File: config.mk
export PLATFORM = asap7
export DESIGN_NAME = mul_unit
export DESIGN_NICKNAME = d
export VERILOG_FILES = /design/src/rtl/mul_unit.sv
export SDC_FILE = /design/constraint.sdc
export NUM_CORES = 1
export LEC_CHECK = 0
export BUFFER_PORTS_ARGS = -buffer_cell BUFx4_ASAP7_75t_R
export CAP_MARGIN = 20
export CORE_MARGIN = 1
export CORE_UTILIZATION = 26
export CORNER = BC
export CTS_BUF_LIST = BUFx4_ASAP7_75t_R
export DETAILED_ROUTE_END_ITERATION = 10
export GPL_TIMING_DRIVEN = 0
export PLACE_DENSITY = 0.42
export SETUP_SLACK_MARGIN = 30.0
export SYNTH_ARGS = -nofsm -noshare
export SYNTH_HDL_FRONTEND = slang
export SYNTH_SLANG_ARGS = --single-unit
File: constraint.sdc
# times in ps, capacitances in fF
create_clock -name clk -period 350 [get_ports clk]
set_clock_uncertainty 20 [all_clocks]
set_input_delay 70 -clock clk [delete_from_list [all_inputs] [get_ports clk]]
set_output_delay 70 -clock clk [all_outputs]
set_load 2 [all_outputs]
File: src/rtl/mul_unit.sv
// mul_unit: sequential signed n x n multiplier, one radix-2 shift-add step per cycle.
// The full product goes to prod. result is the Q1.(n-1) fractional product prod[2n-2:n-1],
// truncated toward minus infinity.
// Optional macro MUL_SAT_EN: when prod overflows the fractional range, result is clamped
// and sat is raised. Without the macro, result wraps and sat stays 0.
// Latency: start accepted at E0, busy after E0..En, done pulse after En, IDLE at E(n+1).
module mul_unit #(
  parameter int n = 8
) (
  input  logic                  clk,
  input  logic                  n_reset,
  input  logic                  start,
  input  logic signed [n-1:0]   a,
  input  logic signed [n-1:0]   b,
  output logic                  busy,
  output logic                  done,
  output logic signed [n-1:0]   result,
  output logic signed [2*n-1:0] prod,
  output logic                  sat
);

  localparam int CW = $clog2(n + 1);

  typedef enum logic [1:0] {IDLE, CALC, DONE} state_t;

  state_t           r_state, w_next;
  logic [CW-1:0]    r_cnt;
  logic             r_neg;
  logic [2*n-1:0]   r_mcand;   // |a|, shifted left once per step
  logic [n-1:0]     r_mplier;  // |b|, shifted right once per step
  logic [2*n-1:0]   r_acc;

  logic [n-1:0]     w_mag_a, w_mag_b;
  logic [2*n-1:0]   w_step, w_prod;
  logic [n-1:0]     w_res_raw, w_res;
  logic             w_sat, w_last;

  // An n-bit magnitude path is enough: -2^(n-1) maps to 2^(n-1) as an unsigned value.
  assign w_mag_a   = a[n-1] ? (~a + 1'b1) : a;
  assign w_mag_b   = b[n-1] ? (~b + 1'b1) : b;
  assign w_step    = r_mplier[0] ? (r_acc + r_mcand) : r_acc;
  assign w_last    = (r_cnt == CW'(n - 1));
  assign w_prod    = r_neg ? (~w_step + 1'b1) : w_step;
  assign w_res_raw = w_prod[2*n-2:n-1];

  // Result clamp / wrap selection
  always_comb begin
    w_sat = 1'b0;
    w_res = w_res_raw;
`ifdef MUL_SAT_EN
    if (w_prod[2*n-1] != w_prod[2*n-2]) begin
      w_sat = 1'b1;
      w_res = {1'b0, {(n-1){1'b1}}};
    end
`endif
  end

  // Next-state logic
  always_comb begin
    w_next = r_state;
    case (r_state)
      IDLE:    if (start) w_next = CALC;
      CALC:    if (w_last) w_next = DONE;
      DONE:    w_next = IDLE;
      default: w_next = IDLE;
    endcase
  end

  // State register and registered busy/done decodes
  always_ff @(posedge clk or negedge n_reset) begin
    if (!n_reset) begin
      r_state <= IDLE;
      busy    <= 1'b0;
      done    <= 1'b0;
    end else begin
      r_state <= w_next;
      busy    <= (w_next == CALC);
      done    <= (w_next == DONE);
    end
  end

  // Operand capture and the shift-add datapath
  always_ff @(posedge clk or negedge n_reset) begin
    if (!n_reset) begin
      r_cnt    <= '0;
      r_neg    <= 1'b0;
      r_mcand  <= '0;
      r_mplier <= '0;
      r_acc    <= '0;
    end else if (r_state == IDLE && start) begin
      r_cnt    <= '0;
      r_neg    <= a[n-1] ^ b[n-1];
      r_mcand  <= {{n{1'b0}}, w_mag_a};
      r_mplier <= w_mag_b;
      r_acc    <= '0;
    end else if (r_state == CALC) begin
      r_cnt    <= r_cnt + CW'(1);
      r_acc    <= w_step;
      r_mcand  <= r_mcand << 1;
      r_mplier <= r_mplier >> 1;
    end
  end

  // Outputs load on the final step (entry to DONE) and hold until the next one
  always_ff @(posedge clk or negedge n_reset) begin
    if (!n_reset) begin
      prod   <= '0;
      result <= '0;
      sat    <= 1'b0;
    end else if (r_state == CALC && w_last) begin
      prod   <= w_prod;
      result <= w_res;
      sat    <= w_sat;
    end
  end

endmodule

==> summary.md, run 1 <==
| Metric | Value |
|---|---|
| Core area | 290 um^2 |
| DR WL/cell | 2.23 um |
| Non-filler instance count after layout | 821 |
| Synth unique cells | 49 |
| Crit Path Max Fanout | 5 |
| DRC violations left | 0 |
| Hold-fix buffers, CTS | 0 |
| Worst setup EP type | flop |
| Reg2reg path depth | 13 |
| CP cell instances | BUFx6f > INVx2 > FAx1 > OAI21x1 > AO21x2 > AOI221x1 > BUFx3 > OA211x2 > OR3x2 > AND2x4 > OR4x1 > AO222x2 > AOI211x1 |
| Post-Synthesis Cells | 556 |
| Highest clock rate | 2970 MHz |
| Critical path startpoint category | flop |
| Later-pin clock latency in the skew report | 49 ps |
| CTS HTree Levels | 3 |
| Worst hold path class | in2async |
| Clk sink count | 63 |
| First-pass GRT wire length | 2830 um |
| Final Cycle Share | 96.2% |
| DR vias | 5690 |
| Layout cell share with drive strength beyond 1 | 42.2% |
| Worst-margin pin slew | 161 ps |
| Leak | 49.5 nW |
| Crit path kind | reg2reg |
| Ant diodes | 0 |
| DP HPWL | 1380 um |
| Total congestion overflow | 0 |
| Clock buffer depth | 2 |
| Gr usage total | 6.22% |
| Setup_tns | 0 ps |
| Setup WS post-layout | 13.2 ps |
| Final Max Tran Viols | 0 |
| Slowest cell on crit path | DFFASRHQNx1 |
| Routed M2 length | 753 um |
| Number of port buffers | 42 |
| Final hold violation count | 0 |
| CTS buffer count | 9 |
| Peak supply drop | 0.00499 V |
| Crit-path max cell delay | 44 ps |
| Synthesized area per cell | 0.137 um^2 |
| Final setup fails | 0 |
| Worst path required time | 364 ps |
| Seq/Total Area, Yosys | 31.3% |
| RD Place Congestion | 0.534 |
| Worst path top cell family by delay | compound AO/OA/AOI/OAI gates |
| I/O Pins | 46 |
| Slew margin rel. | 49.8% |
| # rows | 63 |
| Reg clk slew, reported paths | 19 ps |
| Place WS | -21.1 ps |
| Max Cap Viol | 0 |
| Post-route cell area | 90.5 um^2 |
| Die height | 19.1 um |
| Inst Count DP | 786 |
| Reg2reg setup slack | 13 ps |
| Final #Nets | 710 |
| Mapped cell area | 76.3 um^2 |
| Fin crit period | 337 ps |
| Die ar. | 366 um^2 |
| Pwr/cell area | 31700 nW/um^2 |
| DR iter-0 viols | 135 |
| Most frequent cells in the layout | DFFASRHQNx1, TIEHIx1, BUFx4, INVx1 |
| CP bufs+invs | 3 |
| Root buf cell | BUFx4 |
| TritonCTS clock tree | done |
| Pre-antenna DRT Iters | 4 |
| Vias in the first global route | 5363 |
| Status | finished, final reports clean |
| Hold slack | 10.8 ps |
| DRT Wirelength | 1830 um |
| FF-to-FF Start | r_mcand[1] |
| Die Width | 19.1 um |
| Largest net degree at the start of global routing | 64 |
| Starting density of the core | 26.3% |
| Worst EP arrival | 351 ps |
| Area delta synth->final | 18.6% |
| M4 WL post-DR | 89 um |
| Placed Area | 87.0 um^2 |
| End of the worst register-to-register path | prod[15] |
| Number of routed nets with antenna violations | 0 |
| Vias per std cell | 6.93 |
| RSZ-0062 raised after global routing | true |
| Syn. warnings | 1 |
| #FFs+latches synth | 63 |
| Routed wire length on M3 | 956 um |
==> per-layer routing <==
metal	track usage [%]	up-vias	share of wire [%]
M1	-	2172	-
M2	13.5	3279	41
M3	13.5	205	52
M4	1.56	34	4.9
M5	1.45	0	1.9
M6	0	0	0
M7	0	-	0
==> final cells by class <==
type | count | area [um^2]
plain buffers | 52 | 4.34
clock buffers | 10 | 1.02
fillers | 1361 | 200
clock inverters | 6 | 0.539
repair buffers | 61 | 6.01
flip-flops and latches | 63 | 23.9
tie cells | 64 | 2.80
inverters | 48 | 2.14
multi-input cells | 391 | 46.1
well taps | 126 | 3.67
==> state kept, by name, indices dropped and copies added, names as in the netlist <==
name,cells
r_mplier,8
prod,16
busy,1
done,1
r_neg,1
r_acc,16
r_cnt,4
r_mcand,16
==> metrics by stage <==
step / utilization, % / power, W
floorplan: - / 0.00228
finish: 31.2 / 0.00287
global placement: 30.0 / 0.00259
global route: 31.2 / 0.00299
detailed placement: 30.0 / 0.00260
CTS: 31.1 / 0.00288
==> how the worst max path moves through the flow <==
stage / from / end / slack (ps) / cells past startpoint
2_1_floorplan: r_mcand[0] / prod[15] / 11 / 11
3_3_place_gp: r_mcand[0] / prod[15] / -20 / 11
3_5_place_dp: r_mcand[0] / prod[15] / -21 / 11
4_1_cts: r_acc[0] / prod[15] / 10 / 13
5_1_grt: r_acc[0] / prod[13] / 4 / 14
6_report: r_mcand[1] / prod[15] / 13 / 13
==> cells in the mapped netlist (all sizes together) <==
library cell  number  share of area (%)
AO222              2               0.46
AND2              40                4.6
AND4              11                1.5
NOR2              16                1.8
TIELO              1              0.057
NAND2             39                4.5
OR4                9                1.2
AOI211            11                2.5
OAI21             18                2.8
AO21              19                2.2
INV               48                2.8
OR3               25                2.9
AO32              11                1.7
FA                 1               0.27
NAND3              2               0.42
AND3               9                1.0
OA31               1               0.29
OR5                3               0.46
AND5               3               0.46
OA21              27                3.6
OA211             16                2.4
AOI221             5                1.3
AOI21              8                1.2
OA222              3               0.69
MAJ                7                1.2
AO22               5               0.88
XNOR2             24                5.1
OAI22             20                3.8
OA22               1               0.19
AO221             11                2.1
DFFASRHQN         63                 31
AO31               2               0.61
AO211              2               0.61
OR2               11                1.3
XOR2              20                4.3
TIEHI              1              0.057
OA33               1               0.19
AOI22              5               0.96
BUF               52                5.6
NOR3               3               0.63
==> kinds of logic (layout without fill, tap and decap cells) <==
logic type               Yosys count  count (layout)  share of synthesized area [%]
AO/OA/AOI/OAI                    168             168                           28.6
other                              2              64                          0.115
adder cells (fa/ha/maj)            8               8                           1.47
flip-flops                        63              63                           31.3
XOR/XNOR                          44              44                           9.35
buffers and inverters            100             177                           8.39
AND/OR/NAND/NOR                  171             171                           20.8
==> power breakdown <==
group / switching [W] / internal, W
Clock: 0.000118 / 0.0000796
Combinational: 0.00108 / 0.00105
Sequential: 0.0000918 / 0.000448
==> what timing repair did <==
action                     in CTS  in global routing
setup endpoints to repair      10                  9
pin swaps                      15                  8
setup buffers                  17                  2
resized for setup               8                  1
Power figures use the tool's default switching activity.
==> inputs of run 2 (changes only) <==
--- a/config.mk
+++ b/config.mk
@@ -14,6 +14,7 @@
 export DETAILED_ROUTE_END_ITERATION = 10
 export GPL_TIMING_DRIVEN = 0
 export PLACE_DENSITY = 0.42
+export REMOVE_ABC_BUFFERS = 1
 export SETUP_SLACK_MARGIN = 30.0
 export SYNTH_ARGS = -nofsm -noshare
 export SYNTH_HDL_FRONTEND = slang
==> run 2 against run 1 <==
  * Via count down 1.4%
  * Global-route usage down 0.31 points
  * Die area unchanged
  * Sequential share of layout area up 0.21 points
  * Total power up 1.0%
  * Cell count down 2.3%
  * Critical path type unchanged
  * Register-to-register slack better by 3 ps
  * Largest power group unchanged
  * First-iteration DRC count down 24%
  * Maximum frequency up 0.98%
  * Non-clock buffer count down 20
  * Combinational power down 3%
==> summary.md, run 2 (synthesized netlist as in run 1, its figures left out) <==
| Metric | Value |
|---|---|
| Status | finished, final reports clean |
| Comb pwr share | 71.6% (-2.7 points) |
| Cell internal pwr | 0.00160 W (+1.8%) |
| DP HPWL | 1180 um (-15%) |
| DRC violations left | 0 (unchanged) |
| Pre-antenna DRT Iters | 4 (unchanged) |
| Root buf cell | BUFx4 |
| Highest clock rate | 3000 MHz (+0.98%) |
| Vias per std cell | 7.00 (+0.93%) |
| # fillers | 1354 (-0.51%) |
| Die height | 19.1 um (unchanged) |
| Clock buffer depth | 2 (unchanged) |
| RD Place Congestion | 0.549 (+2.8%) |
| Final #Nets | 691 (-2.7%) |
| M4 WL post-DR | 90 um (+1.1%) |
| Clock network power share | 6.8% (about the same) |
| Area delta synth->final | 17.7% |
| NetSw | 0.00129 W (about the same) |
| DRT Wirelength | 1740 um (-4.9%) |
| Setup WS post-layout | 16.5 ps (+3.27 ps) |
| Die ar. | 366 um^2 (unchanged) |
| Final Power | 0.00290 W (+1.0%) |
| Top Registers | prod (16), r_acc (16), r_mcand (16) |
| # rows | 63 (unchanged) |
| RSZ-0062 raised after global routing | true |
| Later-pin clock latency in the skew report | 49 ps (about the same) |
| Die Width | 19.1 um (unchanged) |
| Reg2reg setup slack | 16 ps (+3 ps) |
| Largest net degree at the start of global routing | 64 (unchanged) |
| CTS HTree Levels | 3 (unchanged) |
| GR Util M3 | 11.7% (-1.9 points) |
| Leak | 48.9 nW (-1.2%) |
| Layout cell share with drive strength beyond 1 | 40.7% (-1.5 points) |
| Critical path startpoint category | flop |
| Most frequent cells in the layout | DFFASRHQNx1, TIEHIx1, BUFx4, INVx1, BUFx3 |
| Routed wire length on M3 | 841 um (-12%) |
| Crit Path Max Fanout | 5 (unchanged) |
| Worst-margin pin slew | 152 ps (-8.47 ps) |
| Total congestion overflow | 0 (unchanged) |
| Place WS | -135 ps (-114 ps) |
| Number of port buffers | 44 (+4.8%) |
| DR WL/cell | 2.17 um (-2.7%) |
| M4 Use GR | 1.28% (-0.28 points) |
| Vias in the first global route | 5321 (-0.78%) |
| Final Max Tran Viols | 0 (unchanged) |
| Pwr/cell area | 32300 nW/um^2 (+1.8%) |
| M2 usage | 14.0% (+0.47 points) |
| Slew margin rel. | 52.5% (+2.6 points) |
| Crit path kind | reg2reg |
| First-pass GRT wire length | 2740 um (-3.1%) |
| Peak supply drop | 0.00464 V (-7.0%) |
| I/O Pins | 46 (unchanged) |
| DR iter-0 viols | 103 (-24%) |
| Starting density of the core | 26.3% (unchanged) |
| TritonCTS clock tree | done |
| Gr usage total | 5.91% (-0.31 points) |
| CTS buffer count | 9 (unchanged) |
| DR vias | 5610 (-1.4%) |
| Hold-fix buffers, CTS | 0 (unchanged) |
| Final Cycle Share | 95.3% (-0.93 points) |
| Worst path required time | 365 ps (about the same) |
| Register share of total power | 21.6% (+2.8 points) |
| Clk sink count | 63 (unchanged) |
| Worst EP arrival | 349 ps (-2 ps) |
| Final setup fails | 0 (unchanged) |
| GRT Max-Usage Layer | M2 |
| Routed M2 length | 765 um (+1.6%) |
| Core area | 290 um^2 (unchanged) |
| Max Cap Viol | 0 (unchanged) |
| Reg clk slew, reported paths | 19 ps (about the same) |
| Final hold violation count | 0 (unchanged) |
| Ant diodes | 0 (unchanged) |
| Sw Ratio | 44.7% (-0.41 points) |
| Worst hold path class | in2async |
| Worst setup EP type | flop |
| Fin crit period | 334 ps (-3.27 ps) |
| Number of routed nets with antenna violations | 0 (unchanged) |
-- run 2: path summary, 6_finish.rpt --
check / cells past startpoint / endpoint / start
worst max-delay path: 9 / prod[15] / r_acc[4]
worst min-delay path: 1 / r_acc[0] / n_reset
worst max register to register: 9 / prod[15] / r_acc[4]
worst min register to register: 1 / r_mplier[2] / r_mplier[2]
max in group asynchronous: 1 / r_acc[11] / n_reset
min in group clk: 1 / r_mplier[2] / r_mplier[2]
-- run 2: power groups by stage --
stage,clock network (W),logic (W),registers [W]
2_1_floorplan,0,0.00149,0.000672
3_3_place_gp,0,0.00174,0.000710
6_report,0.000198,0.00207,0.000625
5_1_grt,0.000213,0.00217,0.000636
3_5_place_dp,0,0.00176,0.000711
4_1_cts,0.000203,0.00205,0.000627
-- run 2: critical path, cell delays in order (launching register included) --
cell         delay (ps)
DFFASRHQNx1          59
AOI211x1             36
OA211x2              35
AOI211x1             18
XNOR2x2              30
OR3x1                29
AO22x2               24
OR4x1                30
AO222x2              30
AOI211x1             10
-- run 2: area by class of cell --
cell class | instances | area [um^2] | area share (%)
timing repair buffer | 93 | 9.19 | 10.2
sequential | 63 | 23.9 | 26.6
tap | 126 | 3.67 | 4.09
tie | 64 | 2.80 | 3.12
inverter | 48 | 2.19 | 2.44
clock buffer | 9 | 0.919 | 1.02
clock inverter | 7 | 0.642 | 0.715
multi-input combinational | 392 | 46.5 | 51.8
-- run 2: metal layers --
metal  part of all wire, %  up-vias
M4                     5.2       27
M7                       0        -
M3                      48      189
M2                      44     3261
M1                       -     2133
M6                       0        0
M5                     2.6        0
-- run 2: metrics by stage --
| step | hold slack (ps) | instance area [um^2] | cells | util, % | setup TNS, ps |
|---|---|---|---|---|---|
| after global routing | 17.6 | 89.8 | 802 | 30.9 | 0 |
| after global placement | 17.6 | 82.8 | 736 | 28.5 | -1532 |
| final | 14.8 | 89.8 | 802 | 30.9 | 0 |
| after floorplan | 16.3 | 74.7 | 566 | - | -324 |
| after detailed placement | 17.8 | 82.8 | 736 | 28.5 | -1498 |
| after CTS | 17.9 | 89.3 | 797 | 30.8 | 0 |
-- run 2: timing repair --
item | CTS | global route
setup buffers | 44 | 5
pin swaps | 22 | 13
gates cloned | 1 | 0
resized for setup | 14 | 2
endpoints found under the setup margin | 31 | 9
==> inputs of run 3 (changes only) <==
--- a/config.mk
+++ b/config.mk
@@ -13,7 +13,6 @@
 export CTS_BUF_LIST = BUFx4_ASAP7_75t_R
 export DETAILED_ROUTE_END_ITERATION = 10
 export GPL_TIMING_DRIVEN = 0
-export PLACE_DENSITY = 0.42
 export REMOVE_ABC_BUFFERS = 1
 export SETUP_SLACK_MARGIN = 30.0
 export SYNTH_ARGS = -nofsm -noshare
==> run 3 against run 2 <==
  * Non-clock buffer count shrank 4
  * Critical endpoint is now prod[13]
  * Cell count shrank 0.50%
  * Setup slack lost 0.075 ps
  * Combinational power shrank 2%
  * Hold slack gained 2.8 ps
  * Highest routed layer unchanged
  * Critical path type unchanged
==> summary.md, run 3 (synthesized netlist as in run 1, its figures left out) <==
| Metric | Value |
|---|---|
| Pwr/cell area | 31900 nW/um^2 (-1.3%) |
| NetSw | 0.00127 W (-2.0%) |
| Hold Crit Depth | 1 |
| Register share of total power | 21.9% (+0.3 points) |
| Reg2reg setup slack | 16 ps (about the same) |
| Final setup fails | 0 (unchanged) |
| Peak supply drop | 0.00550 V (+19%) |
| Largest net degree at the start of global routing | 64 (unchanged) |
| Hold endpoint | r_mplier[7] |
| TritonCTS clock tree | done |
| Reg2reg path depth | 12 (+3) |
| Worst-margin pin slew | 140 ps (-12.3 ps) |
| Number of routed nets with antenna violations | 0 (unchanged) |
| Clock network power share | 6.7% (about the same) |
| Routed M2 length | 694 um (-9.3%) |
| Crit Path Max Fanout | 7 (+2) |
| Starting density of the core | 26.3% (unchanged) |
| DR WL/cell | 1.99 um (-8.7%) |
| Later-pin clock latency in the skew report | 48 ps (about the same) |
| Die ar. | 366 um^2 (unchanged) |
| Final #Nets | 687 (-0.58%) |
| End of the worst register-to-register path | prod[13] |
| Status | finished, final reports clean |
| Final hold violation count | 0 (unchanged) |
| Area delta synth->final | 16.8% |
| Placed Area | 82.8 um^2 (unchanged) |
| Setup WS post-layout | 16.4 ps (-0.0753 ps) |
| Highest clock rate | 3000 MHz (about the same) |
| Hold_sp | r_mplier[7] |
| Pre-antenna DRT Iters | 4 (unchanged) |
| Most frequent cells in the layout | DFFASRHQNx1, TIEHIx1, BUFx4, INVx1, BUFx3 |
| Inst Count DP | 736 (unchanged) |
| DR vias | 5612 (+0.036%) |
| Clock buffer depth | 2 (unchanged) |
| Worst path required time | 365 ps (about the same) |
| Worst EP arrival | 348 ps (about the same) |
| I/O Pins | 46 (unchanged) |
| Cell internal pwr | 0.00157 W (-2.1%) |
| Worst setup EP type | flop |
| Post-route cell area | 89.1 um^2 (-0.75%) |
| Crit path kind | reg2reg |
| RD Place Congestion | 0.559 (+1.8%) |
| Routed wire length on M3 | 748 um (-11%) |
| DR iter-0 viols | 134 (+30%) |
| Number of port buffers | 44 (unchanged) |
| Ant diodes | 0 (unchanged) |
| Layout cell share with drive strength beyond 1 | 40.2% (-0.50 points) |
| Die height | 19.1 um (unchanged) |
| DP HPWL | 1070 um (-9.4%) |
| M4 WL post-DR | 120 um (+33%) |
| DRT Wirelength | 1590 um (-9.1%) |
| Die Width | 19.1 um (unchanged) |
| Total congestion overflow | 0 (unchanged) |
| First-pass GRT wire length | 2530 um (-7.6%) |
| Fin crit period | 334 ps (+0.0753 ps) |
| Worst hold path class | reg2reg |
| FF-to-FF Start | r_acc[3] |
| Vias per std cell | 7.03 (+0.54%) |
| Core area | 290 um^2 (unchanged) |
| Final Cycle Share | 95.3% (about the same) |
| Max Cap Viol | 0 (unchanged) |
| Top Registers | prod (16), r_acc (16), r_mcand (16) |
| Sw Ratio | 44.7% (about the same) |
| Root buf cell | BUFx4 |
| Place WS | -129 ps (+5.68 ps) |
| Final Max Tran Viols | 0 (unchanged) |
| Vias in the first global route | 5086 (-4.4%) |
| Slew margin rel. | 56.3% (+3.9 points) |
| Final Power | 0.00284 W (-2.0%) |
| Non-filler instance count after layout | 798 (-0.50%) |
| DRC violations left | 0 (unchanged) |
| Critical path startpoint category | flop |
| RSZ-0062 raised after global routing | true |
| Clk sink count | 63 (unchanged) |
| Reg clk slew, reported paths | 20 ps (about the same) |
| Comb pwr share | 71.4% (-0.2 points) |
| Gr usage total | 5.37% (-0.54 points) |
| CTS HTree Levels | 3 (unchanged) |
| Leak | 48.2 nW (-1.5%) |
| # rows | 63 (unchanged) |
| CTS buffer count | 9 (unchanged) |
[run 3: cell types whose count changed in the layout (fill, tap and decap cells not counted)]
cell,change
AND2x2,+2
INVx5,-2
BUFx3,-2
BUFx6f,-2
INVx1,+1
AND2x4,-2
INVx3,+1
[run 3: power by group through the flow]
stage | logic [W] | registers [W] | clock network (W)
3_5_place_dp | 0.00174 | 0.000709 | 0
6_report | 0.00203 | 0.000621 | 0.000191
3_3_place_gp | 0.00173 | 0.000709 | 0
2_1_floorplan | 0.00149 | 0.000672 | 0
4_1_cts | 0.00199 | 0.000622 | 0.000194
5_1_grt | 0.00211 | 0.000633 | 0.000203
[run 3: metrics by stage]
| stage | util (%) | TNS, ps | hold WS (ps) |
|---|---|---|---|
| 6_report | 30.7 | 0 | 17.7 |
| 4_1_cts | 30.5 | 0 | 18.0 |
| 3_3_place_gp | 28.5 | -1289 | 17.4 |
| 3_5_place_dp | 28.5 | -1302 | 17.8 |
| 2_1_floorplan | - | -324 | 16.3 |
| 5_1_grt | 30.7 | 0 | 19.1 |
[run 3: final cells by class]
type | instances | area, um^2
clock buffers | 9 | 0.919
clock inverters | 7 | 0.583
fillers | 1365 | 201
inverters | 48 | 2.16
multi-input cells | 392 | 46.3
flip-flops and latches | 63 | 23.9
well taps | 126 | 3.67
tie cells | 64 | 2.80
repair buffers | 89 | 8.72
[run 3: what timing repair did]
action / in CTS / in global routing
hold buffers: 0 / 0
endpoints found under the setup margin: 30 / 9
pin swaps: 22 / 8
cloned: 1 / 0
setup buffers: 41 / 4
gates resized for setup: 8 / 4
hold endpoints to repair: 0 / 0
[run 3: critical path: stages, from the launching register on]
cell and delay, ps:
DFFASRHQNx1 62, BUFx3 22, NOR2x1 15, AO21x2 21, AOI221x1 14, BUFx3 21
BUFx3 15, OA211x2 22, AO21x1 20, XOR2x2 28, AND2x2 16, OA222x2 25
AND2x2 14
[run 3: layer usage]
layer,up-vias,share of wire (%),GRT usage [%]
M1,2127,-,-
M2,3193,44,13.6
M3,276,47,10.1
M4,16,7.6,1.47
M5,0,1.4,1.12
M6,0,0,0
M7,-,0,0
[run 3: worst max path at each step]
stage               startpoint  endpoint  cells after the start
global route        r_mcand[0]  prod[13]                     13
global placement          busy  prod[15]                      8
floorplan                 busy  prod[13]                      8
detailed placement        busy  prod[15]                      8
finish                r_acc[3]  prod[13]                     12
CTS                 r_mcand[0]  prod[15]                     12
